[config.mk]
export PLATFORM = asap7
export DESIGN_NAME = mips_boot_sequencer
export DESIGN_NICKNAME = d
export VERILOG_FILES = /design/src/rtl/mips_boot_sequencer.sv
export SDC_FILE = /design/constraint.sdc
export NUM_CORES = 1
export LEC_CHECK = 0
export BUFFER_PORTS_ARGS = -buffer_cell BUFx2_ASAP7_75t_R
export CELL_PAD_IN_SITES_DETAIL_PLACEMENT = 1
export CELL_PAD_IN_SITES_GLOBAL_PLACEMENT = 1
export CORE_MARGIN = 1.5
export CORE_UTILIZATION = 52
export CORNER = TC
export CTS_CLUSTER_SIZE = 14
export DETAILED_ROUTE_END_ITERATION = 12
export GPL_TIMING_DRIVEN = 1
export PLACE_DENSITY_LB_ADDON = 0.2
export SLEW_MARGIN = 30
export SYNTH_ARGS = -nofsm -noshare
export SYNTH_HDL_FRONTEND = slang
export SYNTH_SLANG_ARGS = --single-unit
export TNS_END_PERCENT = 1
[constraint.sdc]
# times in ps, capacitances in fF
create_clock -name clk -period 1920 [get_ports clk]
set_clock_uncertainty 5 [all_clocks]
set_input_delay 288 -clock clk [delete_from_list [all_inputs] [get_ports clk]]
set_output_delay 288 -clock clk [all_outputs]
set_load 1 [all_outputs]
[src/rtl/mips_boot_sequencer.sv]
// Boot sequencer for the pipelined MIPS core: loads a program image from a word
// stream into the I/D caches, pulses start, then supervises the run to halt or timeout.
module mips_boot_sequencer #(
  parameter int IMEM_DEPTH = 256,
  parameter int DMEM_DEPTH = 256,
  parameter int MAX_CYCLES = 100000
) (
  input  logic        clk,
  input  logic        rst,
  input  logic        go,
  input  logic        abort,
  input  logic        in_valid,
  input  logic [31:0] in_data,
  output logic        in_ready,
  input  logic        halt_i,
  output logic [31:0] IData_in,
  output logic [31:0] IAddr_in,
  output logic        icache_we,
  output logic [31:0] DData_in,
  output logic [31:0] DAddr_in,
  output logic        dcache_we,
  output logic        start,
  output logic        busy,
  output logic        done,
  output logic        err,
  output logic [1:0]  err_code,
  output logic [31:0] run_cycles
);

  typedef enum logic [3:0] {
    S_IDLE, S_HDR_I, S_HDR_D, S_LOAD_I, S_LOAD_D, S_START, S_RUN, S_DONE, S_ERR
  } state_t;

  localparam logic [1:0]  ERR_NONE    = 2'd0;
  localparam logic [1:0]  ERR_ICNT    = 2'd1;
  localparam logic [1:0]  ERR_DCNT    = 2'd2;
  localparam logic [1:0]  ERR_TIMEOUT = 2'd3;
  localparam logic [31:0] I_LIMIT     = 32'(IMEM_DEPTH);
  localparam logic [31:0] D_LIMIT     = 32'(DMEM_DEPTH);
  localparam logic [31:0] RUN_LAST    = 32'(MAX_CYCLES - 1);

  state_t      state, state_nx;
  logic [1:0]  code_nx;
  logic [31:0] n_i, n_d, i_cnt, d_cnt;
  logic        accept, launch, last_i, last_d, idle_like;

  assign idle_like = (state == S_IDLE) || (state == S_DONE) || (state == S_ERR);
  assign in_ready  = (state == S_HDR_I) || (state == S_HDR_D) ||
                     (state == S_LOAD_I) || (state == S_LOAD_D);
  assign accept    = in_valid && in_ready && !abort;
  assign launch    = go && idle_like && !abort;
  assign last_i    = (i_cnt == n_i - 32'd1);
  assign last_d    = (d_cnt == n_d - 32'd1);

  // NOTE: defaults first so every path assigns state_nx and code_nx; no latch is inferred.
  always_comb begin
    state_nx = state;
    code_nx  = ERR_NONE;
    if (abort) begin
      state_nx = S_IDLE;
    end else begin
      case (state)
        S_IDLE, S_DONE, S_ERR: if (go) state_nx = S_HDR_I;
        S_HDR_I: if (accept) begin
          if (in_data == 32'd0 || in_data > I_LIMIT) begin
            state_nx = S_ERR;
            code_nx  = ERR_ICNT;
          end else begin
            state_nx = S_HDR_D;
          end
        end
        S_HDR_D: if (accept) begin
          if (in_data > D_LIMIT) begin
            state_nx = S_ERR;
            code_nx  = ERR_DCNT;
          end else begin
            state_nx = S_LOAD_I;
          end
        end
        S_LOAD_I: if (accept && last_i) state_nx = (n_d != 32'd0) ? S_LOAD_D : S_START;
        S_LOAD_D: if (accept && last_d) state_nx = S_START;
        S_START:  state_nx = S_RUN;
        S_RUN: begin
          // Halt is checked first so it wins over a same-cycle timeout.
          if (halt_i) begin
            state_nx = S_DONE;
          end else if (run_cycles == RUN_LAST) begin
            state_nx = S_ERR;
            code_nx  = ERR_TIMEOUT;
          end
        end
        default: state_nx = S_IDLE;
      endcase
    end
  end

  // NOTE: sequential state uses non-blocking assignments so every flop samples pre-edge values.
  always_ff @(posedge clk or posedge rst) begin
    if (rst) state <= S_IDLE;
    else     state <= state_nx;
  end

  always_ff @(posedge clk or posedge rst) begin
    if (rst) begin
      n_i        <= '0;
      n_d        <= '0;
      i_cnt      <= '0;
      d_cnt      <= '0;
      IData_in   <= '0;
      IAddr_in   <= '0;
      icache_we  <= 1'b0;
      DData_in   <= '0;
      DAddr_in   <= '0;
      dcache_we  <= 1'b0;
      start      <= 1'b0;
      busy       <= 1'b0;
      done       <= 1'b0;
      err        <= 1'b0;
      err_code   <= ERR_NONE;
      run_cycles <= '0;
    end else if (abort) begin
      n_i        <= '0;
      n_d        <= '0;
      i_cnt      <= '0;
      d_cnt      <= '0;
      IData_in   <= '0;
      IAddr_in   <= '0;
      icache_we  <= 1'b0;
      DData_in   <= '0;
      DAddr_in   <= '0;
      dcache_we  <= 1'b0;
      start      <= 1'b0;
      busy       <= 1'b0;
      done       <= 1'b0;
      err        <= 1'b0;
      err_code   <= ERR_NONE;
      run_cycles <= '0;
    end else begin
      icache_we <= 1'b0;
      dcache_we <= 1'b0;
      start     <= (state == S_START);
      busy      <= !((state_nx == S_IDLE) || (state_nx == S_DONE) || (state_nx == S_ERR));
      done      <= (state_nx == S_DONE);
      err       <= (state_nx == S_ERR);
      if (state_nx != S_ERR)  err_code <= ERR_NONE;
      else if (state != S_ERR) err_code <= code_nx;

      if (launch) begin
        run_cycles <= '0;
        i_cnt      <= '0;
        d_cnt      <= '0;
      end else if (state == S_RUN) begin
        run_cycles <= run_cycles + 32'd1;
      end

      if (accept) begin
        case (state)
          S_HDR_I: n_i <= in_data;
          S_HDR_D: n_d <= in_data;
          S_LOAD_I: begin
            icache_we <= 1'b1;
            IAddr_in  <= i_cnt;
            IData_in  <= in_data;
            i_cnt     <= i_cnt + 32'd1;
          end
          S_LOAD_D: begin
            dcache_we <= 1'b1;
            DAddr_in  <= d_cnt;
            DData_in  <= in_data;
            d_cnt     <= d_cnt + 32'd1;
          end
          default: ;
        endcase
      end
    end
  end

endmodule
# Yosys cells after proc, flatten, opt, wreduce, memory -nomap -nowiden
# Cells that the tools add are included.
# word_totals
mem_count,0
out_inout_bits,169
ff_bits,300
ram_bits,0
in_bits,38
latch_bits,0
rom_bits,0
# op_classes
add_sub_neg,5
muxes,61
n_mul,0
eq_ne,15
shift,0
n_lt_le_gt_ge,1
reduce_logical,32
n_bitwise,0
n_div,0
# op_table
cell,n
2-to-1 mux 32 bit,29
"adder 32 x 1 -> 32 bit, second input constant",3
equality test 32 bit,2
"subtractor 32 x 1 -> 32 bit, second input constant",2
2-to-1 mux 4 bit,10
"equality test 32 x 17 -> 1 bit, second input constant",1
"> comparator 32 x 9 -> 1 bit, second input constant",1
logical NOT 32 bit,1
nonzero test 32 bit,1
case mux 4 bit (7 select lines),1
"equality test 4 x 3 -> 1 bit, second input constant",5
2-to-1 mux 2 bit,7
2-to-1 mux 1 bit,13
nonzero test 2 bit,5
"equality test 4 x 2 -> 1 bit, second input constant",2
"equality test 4 bit, second input constant",2
logical NOT 4 bit,2
logical OR 1 bit,8
"!= test 4 bit, second input constant",2
AND reduction 2 bit,4
logical AND 1 bit,6
case mux 2 bit (3 select lines),1
nonzero test 3 bit,2
"equality test 4 x 1 -> 1 bit, second input constant",1
other kinds (2),3

# Logic depth before layout (Yosys ltp)
# Gate-level depths: netlist of run 1.
# depth
ltp_word,15
depth_mapped,13

# Worst setup path after synthesis of run 1
# Ideal clock, no wire load.
# synth_timing
kind,input -> register
startpoint,in in_data[4]
endpoint,reg busy
setup_time_ps,28.4
path_slack_ps,1283.1
arrival_time_ps,603.5
stages,11
cell_sequence,OR4x1 OR5x1 OR3x1 AO21x1 AO221x1 OR3x1 OA21x2 BUFx2 OA211x2 BUFx2 AOI211x1
# synth_between
elab_chain_cells,11
word_cells_on_any_way,16
cone_classes,order compare: 1; eq/ne: 2; mux: 7; reduce/logical: 6
# synth_lines
element,line,rtl
"start, declared",13,"input logic [31:0] in_data,"
> comparator 32 x 9 -> 1 bit / logical NOT 32 bit (equally long branches),"65, 73",
logical OR 1 bit,65,if (in_data == 32'd0 || in_data > I_LIMIT) begin
2-to-1 mux 4 bit,65,
2-to-1 mux 4 bit,64,S_HDR_I: if (accept) begin
case mux 4 bit (7 select lines) *,62,case (state)
2-to-1 mux 4 bit *,59,if (abort) begin
net state_nx[1],42,"state_t state, state_nx;"
equality test 4 x 3 -> 1 bit / logical NOT 4 bit (equally long branches),142,busy <= !((state_nx == S_IDLE) || (state_nx == S_DONE) || (state_nx == S_ERR));
logical OR 1 bit,142,
logical OR 1 bit *,142,
logical NOT 1 bit *,142,
2-to-1 mux 1 bit *,121,end else if (abort) begin
"end signal, assigned",142,
"end, declared",23,"output logic busy,"
# Mark *: on every way through the listed nets, which the timed path passes. The rest lies on a longest branch.
# A chain may end at the register's enable or synchronous reset.

# Final worst setup path of run 1
# layout_timing
startpoint,in abort
endpoint,reg d_cnt[3]
# layout_between
elab_chain_cells,6
word_cells_on_any_way,7
cone_classes,mux: 4; reduce/logical: 3
# layout_lines
element,line,rtl
"start, declared",11,"input logic abort,"
logical NOT 1 bit,"50, 51",
logical AND 1 bit,51,assign launch = go && idle_like && !abort;
2-to-1 mux 32 bit,148,if (launch) begin
2-to-1 mux 32 bit,157,case (state)
2-to-1 mux 32 bit,156,if (accept) begin
2-to-1 mux 32 bit *,121,
"end signal, assigned",170,d_cnt <= d_cnt + 32'd1;
"end, declared",44,"logic [31:0] n_i, n_d, i_cnt, d_cnt;"
# Mark *: on every way between the ends. The rest lies on a longest branch, timed or not.

==> impl_results.md, run 1 <==
* Ys Warns at 1
* Mapped Cells at 1,772
* Compound-Gate Fraction of Synth Area at 0.191
* Fill count at 3,424
* Slew headroom at 0.305
* CP max FO at 43
* Vias in the first global route at 17,000
* WHS Path Cells at 1
* Placement Rows at 80
* Cell variety after synth at 36
* Share of layout cells above drive strength 1 at 0.255
* Maxcap violations at 0
* Data required time of the worst path at 1988 ps
* Setup violations, final at 0
* XOR/XNOR share of the synthesized area at 0.0593
* Max clock buf depth at 3
* RR Startpoint: run_cycles[2]$_DFFE_PP0P_
* Clock transition at path regs at 13 ps
* Min cycle time layout at 780 ps
* Lkg Pwr at 233 nW
* Port bufs at 206
* Multi-input gate area at 111 µm²
* Adder-cell share of the synthesized area at 0
* Commonest cells after routing, fill and taps aside: DFFASRHQNx1 (299), TIEHIx1 (299), INVx1 (290)
* H-tree depth at 1
* Hold Crit Start: IAddr_in[0]$_DFFE_PP0P_
* Critical Path End Type: flip-flop
* Seq/Total Area, Yosys at 0.460
* Core box area at 469 µm²
* Worst setup SP type: input port
* Final cell count without fillers at 2,361
* Peak supply drop at 0.842 mV
* WHS at 52.9 ps
* Crit path DAT at 848 ps
* Nets at 2,239
* Fin. Hold Viols at 0
* Slew Viols, Final at 0
* Reg2reg path depth at 9
* Post-CTS Setup Bufs at 0
* Post-route ant nets at 0
* Largest family of logic cells by synthesized area: simple AND/OR/NAND/NOR gates
* Wire per inst at 2.69 µm
* Largest net degree at the start of global routing at 81
* Gr ovfl total at 0
* DRT iter0 DRCs at 523
* Post-CTS Resized at 0
* DRC at 0
* Final Power at 0.288 mW
* Period utilisation layout at 0.406
* F_max at 1280 MHz
* Detailed placement HPWL at 4600 µm
* Cell Pwr Density at 1020 mW/mm²
* Syn-to-layout area delta at 14.4%
* # clock sinks at 299
* Worst min-delay path class: flip-flop to flip-flop
* Die Ht at 24.8 µm
* Post-synthesis simple-gate area fraction at 0.201
* Hold bufs inserted after CTS at 0
* Status: complete, no violations
* First-pass GRT wire length at 9600 µm
* Gr usage total at 0.120
* Register Area at 113 µm²
* Die area at 613 µm²
* Drt via density at 7.90
* DIE WIDTH at 24.8 µm
* Via Count at 18,600
* Antenna diodes at 0
* Initial core utilization at 0.525
* TritonCTS clock tree: built
* Cts bufs inserted at 25
* RSZ-0062 raised after global routing: no
* Gpl congestion at 0.594
* Crit Path Class: input port to flip-flop
* FF+latch count, synth at 299
* Worst Setup SP: abort
* CTS Root Cell: BUFx8
* Drt total wl at 6350 µm
* Avg Cell Area, Syn at 0.139 µm²
* Setup TNS Final at 0 ps
* Number of detailed-route iterations in the first pass at 4
* Worst slew pin tran at 222 ps
* Post-Syn Area at 246 µm²
* Placed cells at 2,329
* Worst-skew pair later-pin latency at 99 ps
* IO Count at 207
-- cell usage after synthesis (all sizes together) --
master     instances  area, µm²
AO221              3      0.437
INV              294       12.9
XNOR2             65       10.4
AOI211             3      0.525
OR3              129       11.3
AND4              33       3.37
NOR2              37       3.24
OA21              87       8.88
AO21             123       10.8
OA211             59       6.88
AO31               1      0.233
AO22               2      0.262
NOR3               5      0.802
OAI22              7       1.02
XOR2              26       4.17
AND3              97       8.49
OR2               21       1.84
AND5              17       1.98
OA31               1      0.219
NAND2             79       6.91
DFFASRHQN        299        113
OA22               1      0.146
TIEHI              1     0.0437
AO32              36       4.20
BUF              121       8.82
NAND3              5      0.802
OAI21             79       9.21
AOI21             29       3.38
AO211              2      0.467
AND2              42       3.73
OR4               39       3.98
OA33               1      0.146
OR5               27       3.15
AOI221             1      0.204
-- metal layers --
| layer | vias up | part of all wire | routed length (µm) | track usage |
|---|---|---|---|---|
| M3 | 1384 | 0.49 | 3080 | 0.242 |
| M2 | 10500 | 0.36 | 2320 | 0.292 |
| M4 | 157 | 0.13 | 811 | 0.0374 |
| M1 | 6562 | - | - | - |
| M5 | 2 | 0.022 | 140 | 0.0167 |
| M6 | 0 | 0 | 0 | 0 |
| M7 | - | 0 | 0 | 0 |
-- report_power, final --
group	internal, mW	switching (mW)	total [mW]
clock	0.0851	0.0689	0.154
sequential	0.100	0.000842	0.101
combinational	0.0108	0.0218	0.0328
total	0.196	0.0915	0.288
-- worst max-delay path, cell delays in order --
cell and delay [ps]:
BUFx2 14, BUFx3 54, INVx3 71, NAND2x1 50
OR2x2 82, INVx2 80, BUFx3 71, OR2x2 49
OA21x2 24, NOR2x1 10, OA21x2 23
-- stage by stage --
step / util / cell area (µm²) / setup WS [ps]
after global routing: 0.601 / 282 / 1110
after global placement: 0.579 / 272 / 1050
after floorplan: - / 259 / 799
after detailed placement: 0.579 / 272 / 1037
after CTS: 0.597 / 280 / 1131
final: 0.601 / 282 / 1140
-- path summary, 6_finish.rpt --
kind	end	slack [ps]
setup / recovery	d_cnt[3]$_DFF_PP0_	1140
hold / removal	IAddr_in[0]$_DFFE_PP0P_	53
setup reg to reg	run_cycles[31]$_DFFE_PP0P_	1370
hold reg to reg	IAddr_in[0]$_DFFE_PP0P_	53
max in group asynchronous	n_i[30]$_DFFE_PP0P_	1449
min in group asynchronous	DAddr_in[4]$_DFFE_PP0P_	211
-- flip-flops by register name (all words and copies together) (netlist names), 2 cells and up --
register and flops:
n_d 32, state 3, DData_in 32, d_cnt 32, i_cnt 32, err_code 2, IAddr_in 32, run_cycles 32
IData_in 32, n_i 32, DAddr_in 32
-- cell type report --
cell class,count,area share
multi-input cells,1057,0.395
well taps,160,0.0166
tie cells,299,0.0464
clock inverters,2,0.00279
clock buffers,25,0.0269
inverters,294,0.0460
flip-flops and latches,299,0.402
repair buffers,225,0.0644
-- logic make-up (layout without fill, tap and decap cells) --
logic type,count (synthesis),count (layout)
other,1,299
DFF,299,299
and+or+nand+nor,531,531
buffers and inverters,415,546
xor gates and xnor gates,91,91
AOI/OAI and AO/OA,435,435
Power figures use the tool's default switching activity.
==> inputs of run 2 (changes only) <==
CORE_UTILIZATION = 43   (was 52)
clock period = 620 ps   (was 1920 ps; I/O delays follow)
==> impl_results.md, run 2 (same netlist as run 1, synthesis figures left out) <==
* # clock sinks at 299 (unchanged)
* Final Power at 0.892 mW (+210%)
* Worst min-delay path class: input port to async pin
* Max clock buf depth at 3 (unchanged)
* Largest net degree at the start of global routing at 110 (+36%)
* Worst setup SP type: flip-flop
* Wire per inst at 2.69 µm (about the same)
* RSZ-0062 raised after global routing: no
* Commonest cells after routing, fill and taps aside: DFFASRHQNx1 (299), TIEHIx1 (299), INVx1 (290)
* Crit path DAT at 614 ps (-233 ps)
* F_max at 1830 MHz
* Slowest cell on crit path: DFFASRHQNx1
* Setup TNS Final at 0 ps (unchanged)
* Top delay family on crit path: buffers and inverters
* Port bufs at 206 (unchanged)
* Worst slew pin tran at 250 ps (+27.5 ps)
* M2 usage at 0.244 (-0.0485)
* Crit Path Class: flip-flop to flip-flop
* Syn-to-layout area delta at 14.3%
* Final cell count without fillers at 2,374 (+0.55%)
* Die area at 725 µm² (+18%)
* CP max FO at 76 (+77%)
* Net Sw Frac at 0.320 (+0.00199)
* Status: complete, no violations
* NetSw at 0.285 mW (+210%)
* DRT iter0 DRCs at 524 (+0.19%)
* Post-route ant nets at 0 (unchanged)
* Clock power share at 0.538 (+0.003)
* Lkg Pwr at 232 nW (-0.35%)
* Slew Viols, Final at 0 (unchanged)
* CP bufs+invs at 4 (-1)
* Core box area at 567 µm² (+21%)
* CTS Root Cell: BUFx8
* Slew headroom at 0.219 (-0.0860)
* Post-CTS Setup Bufs at 0 (unchanged)
* Peak supply drop at 1.52 mV (+81%)
* Antenna diodes at 0 (unchanged)
* DIE WIDTH at 26.9 µm (+8.8%)
* Fill count at 3,776 (+10%)
* Clock transition at path regs at 14 ps (+2 ps)
* Gr usage total at 0.103 (-0.0169)
* Data required time of the worst path at 687 ps (-1301 ps)
* Placed cells at 2,344 (+0.64%)
* Maxcap violations at 0 (unchanged)
* Via Count at 18,500 (-1.0%)
* Gpl congestion at 0.580 (-2.4%)
* IO Count at 207 (unchanged)
* Crit path largest cell delay at 92 ps (+10 ps)
* Initial core utilization at 0.434 (-0.0909)
* Comb pwr share at 0.111 (-0.003)
* Min cycle time layout at 548 ps
* Critical Path End Type: flip-flop
* Placement Rows at 88 (+10%)
* M2 wire length at 2470 µm (+6.6%)
* Detailed placement HPWL at 4630 µm (+0.69%)
* Share of layout cells above drive strength 1 at 0.254 (-0.00102)
* Hold bufs inserted after CTS at 0 (unchanged)
* Drt via density at 7.77 (-1.6%)
* First-pass GRT wire length at 9720 µm (+1.3%)
* GR Util M4 at 0.0264 (-0.0109)
* Nets at 2,236 (-0.13%)
* Fin. Hold Viols at 0 (unchanged)
* Vias in the first global route at 16,900 (-0.29%)
* WL M3 at 3190 µm (+3.5%)
* Cell Pwr Density at 3170 mW/mm² (+210%)
* Cts bufs inserted at 25 (unchanged)
* Period utilisation layout at 0.883
* Gr ovfl total at 0 (unchanged)
* Power Internal at 0.606 mW (+210%)
* Multi-input gate area at 111 µm² (unchanged)
* Routed wire length on M4 at 557 µm (-31%)
* GR peak layer: M2
* Register Area at 113 µm² (unchanged)
* Flop pwr share at 0.351 (about the same)
* TritonCTS clock tree: built
* Drt total wl at 6380 µm (+0.50%)
* Setup violations, final at 0 (unchanged)
* DRC at 0 (unchanged)
* Crit-path cells: INVx1, OR3x1, OR2x2, BUFx6f, INVx2, BUFx6f, OR3x1, OAI21x1
* GR Util M3 at 0.215 (-0.0272)
* H-tree depth at 1 (unchanged)
* Post-CTS Resized at 0 (unchanged)
* Worst-skew pair later-pin latency at 101 ps (+2 ps)
* Die Ht at 26.9 µm (+8.8%)
* Number of detailed-route iterations in the first pass at 4 (unchanged)
==> run 2: cell types whose count changed in the layout (fill, tap and decap cells not counted) <==
cell,change
BUFx6f,+8
BUFx3,-7
BUFx16f,-3
BUFx24,-1
INVx4,-1
INVx8,+1
==> run 2: worst paths after layout <==
path,startpoint,endpoint,slack [ps],cells past startpoint
setup reg to reg,state[1]$_DFF_PP0_,DAddr_in[30]$_DFFE_PP0P_,72,8
min in group clk,in_data[29],DData_in[29]$_DFFE_PP0P_,21,2
hold / removal,rst,DAddr_in[10]$_DFFE_PP0P_,7,2
setup / recovery,state[1]$_DFF_PP0_,DAddr_in[30]$_DFFE_PP0P_,72,8
hold reg to reg,DAddr_in[8]$_DFFE_PP0P_,DAddr_in[8]$_DFFE_PP0P_,53,1
max in group asynchronous,rst,run_cycles[21]$_DFFE_PP0P_,435,4
==> run 2: area by class of cell <==
cell class | instances | area share
flip-flops and latches | 299 | 0.403
inverters | 294 | 0.0463
repair buffers | 222 | 0.0615
tie cells | 299 | 0.0465
clock inverters | 2 | 0.00280
multi-input cells | 1057 | 0.395
clock buffers | 25 | 0.0269
well taps | 176 | 0.0182
==> run 2: power groups by stage <==
stage	clock network, mW	logic [mW]	registers (mW)
6_report	0.479	0.0990	0.313
5_1_grt	0.504	0.104	0.313
4_1_cts	0.485	0.0963	0.313
3_5_place_dp	0	0.0961	0.320
3_3_place_gp	0	0.0955	0.320
2_1_floorplan	0	0.0773	0.319
==> run 2: worst reg2reg max path, stage delays in order (launching register included) <==
cell and delay, ps:
DFFASRHQNx1 92, INVx1 40, OR3x1 38, OR2x2 34
BUFx6f 50, INVx2 130, BUFx6f 56, OR3x1 66
OAI21x1 10
==> run 2: stage by stage <==
step	instance area (µm²)	hold WS, ps	utilization	setup slack, ps
floorplan	259	50.8	-	110
global placement	272	53.3	0.480	91.3
detailed placement	272	53.5	0.480	86.4
CTS	281	4.92	0.495	83.2
global route	281	0.710	0.496	60.9
finish	281	6.65	0.496	72.5
==> run 2: routing by layer <==
layer / part of all wire / vias to the layer above
M7: 0 / -
M6: 0 / 0
M5: 0.026 / 0
M4: 0.087 / 163
M3: 0.50 / 1023
M2: 0.39 / 10700
M1: - / 6556
==> inputs of run 3 (changes only) <==
REMOVE_ABC_BUFFERS = 1   (was default)
==> impl_results.md, run 3 (same netlist as run 1, synthesis figures left out) <==
* Status: complete, no violations
* Core box area at 567 µm² (unchanged)
* CTS Root Cell: BUFx8
* Antenna diodes at 0 (unchanged)
* Post-route cell area at 282 µm² (+0.11%)
* F_max at 1820 MHz (-0.45%)
* Placed Area at 273 µm² (+0.24%)
* Most common cell on crit path: OR5x1
* Slew headroom at 0.343 (+0.124)
* Drt via density at 7.75 (-0.25%)
* Multi-input gate area at 111 µm² (unchanged)
* IO Count at 207 (unchanged)
* Cell Pwr Density at 3140 mW/mm² (-1.0%)
* Slowest cell on crit path: DFFASRHQNx1
* RSZ-0062 raised after global routing: no
* Peak supply drop at 1.51 mV (-0.87%)
* Lkg Pwr at 233 nW (+0.40%)
* Crit Path Class: flip-flop to flip-flop
* Number of detailed-route iterations in the first pass at 5 (+1)
* Final worst slack at 70.0 ps (-2.50 ps)
* CP max FO at 6 (-92%)
* Vias in the first global route at 17,000 (+0.76%)
* # clock sinks at 299 (unchanged)
* RR Startpoint: run_cycles[2]$_DFFE_PP0P_
* Worst slack at placement at 80.7 ps (-5.66 ps)
* Data required time of the worst path at 689 ps (+2 ps)
* Commonest cells after routing, fill and taps aside: DFFASRHQNx1 (299), TIEHIx1 (299), INVx1 (290)
* First-pass GRT wire length at 9760 µm (+0.40%)
* Worst setup SP type: flip-flop
* Nets at 2,242 (+0.27%)
* Gpl congestion at 0.589 (+1.7%)
* Min cycle time layout at 550 ps (+2.50 ps)
* Detailed placement HPWL at 4630 µm (about the same)
* Post-CTS Setup Bufs at 0 (unchanged)
* Period utilisation layout at 0.887 (+0.00404)
* Share of layout cells above drive strength 1 at 0.256 (+0.00169)
* Register Area at 113 µm² (unchanged)
* Worst slew pin tran at 210 ps (-39.6 ps)
* Worst min-delay path class: input port to async pin
* H-tree depth at 1 (unchanged)
* Die Ht at 26.9 µm (unchanged)
* DRC at 0 (unchanged)
* DRT iter0 DRCs at 451 (-14%)
* Critical Path End Type: flip-flop
* Setup violations, final at 0 (unchanged)
* DIE WIDTH at 26.9 µm (unchanged)
* Post-CTS Resized at 0 (unchanged)
* TritonCTS clock tree: built
* Largest net degree at the start of global routing at 102 (-7.3%)
* Crit-path cells: OR5x1, OR5x1, OR4x1, OR3x1, OR5x1, OR3x1, OR5x1, XNOR2x1, AND2x4
* WHS at 12.4 ps (+5.71 ps)
* Post-route ant nets at 0 (unchanged)
* Gr ovfl total at 0 (unchanged)
* Crit path largest cell delay at 73 ps (-19 ps)
* Placed cells at 2,350 (+0.26%)
* Max clock buf depth at 3 (unchanged)
* Gr usage total at 0.103 (+0.000414)
* Maxcap violations at 0 (unchanged)
* Crit path DAT at 619 ps (+5 ps)
* Fill count at 3,790 (+0.37%)
* Drt total wl at 6440 µm (+0.85%)
* Clock transition at path regs at 14 ps (about the same)
* Wire per inst at 2.71 µm (+0.63%)
* Cts bufs inserted at 25 (unchanged)
* Worst Setup SP: run_cycles[2]$_DFFE_PP0P_
* Fin. Hold Viols at 0 (unchanged)
* Final cell count without fillers at 2,379 (+0.21%)
* Via Count at 18,400 (-0.038%)
* Slew Viols, Final at 0 (unchanged)
* R2R setup slack at 70 ps (-3 ps)
* Die area at 725 µm² (unchanged)
* Worst-skew pair later-pin latency at 97 ps (-4 ps)
* Hold bufs inserted after CTS at 0 (unchanged)
* Placement Rows at 88 (unchanged)
* Syn-to-layout area delta at 14.4%
* Port bufs at 206 (unchanged)
* Initial core utilization at 0.434 (unchanged)
==> run 3: critical path: cells and delay by family (launching register included) <==
family        cells  cell delay [ps]
flops             1               73
xor+xnor          1               17
simple gates      8              432
==> run 3: layout make-up <==
type | instances | area share
clock buffer | 25 | 0.0269
tap | 176 | 0.0182
clock inverter | 1 | 0.00124
multi-input combinational | 1057 | 0.395
tie | 299 | 0.0464
inverter | 294 | 0.0460
timing repair buffer | 228 | 0.0642
sequential | 299 | 0.402
==> run 3: path summary, 6_finish.rpt <==
check / cells past startpoint / endpoint
worst max-delay path: 9 / run_cycles[31]$_DFFE_PP0P_
worst min-delay path: 3 / run_cycles[20]$_DFFE_PP0P_
worst min register to register: 1 / IAddr_in[0]$_DFFE_PP0P_
min in group clk: 2 / DData_in[11]$_DFFE_PP0P_
worst max register to register: 9 / run_cycles[31]$_DFFE_PP0P_
max in group asynchronous: 6 / DData_in[21]$_DFFE_PP0P_
==> run 3: through the flow <==
stage	util	power (mW)	setup TNS, ps
2_1_floorplan	-	0.389	-118760
3_3_place_gp	0.481	0.417	0
3_5_place_dp	0.481	0.418	0
4_1_cts	0.495	0.888	0
5_1_grt	0.497	0.912	0
6_report	0.497	0.883	0
==> run 3: where the power goes <==
group          internal, mW  switching (mW)  total (mW)  leakage (nW)
registers             0.311         0.00256       0.313          41.9
logic                0.0323          0.0674      0.0999           179
clock network         0.260           0.210       0.470          12.1
total                 0.603           0.280       0.883           233
==> run 3: layer usage <==
metal / routed length, µm / global-route usage
M3: 3320 / 0.223
M7: 0 / 0
M2: 2430 / 0.236
M4: 474 / 0.0197
M5: 213 / 0.0226
M6: 0 / 0
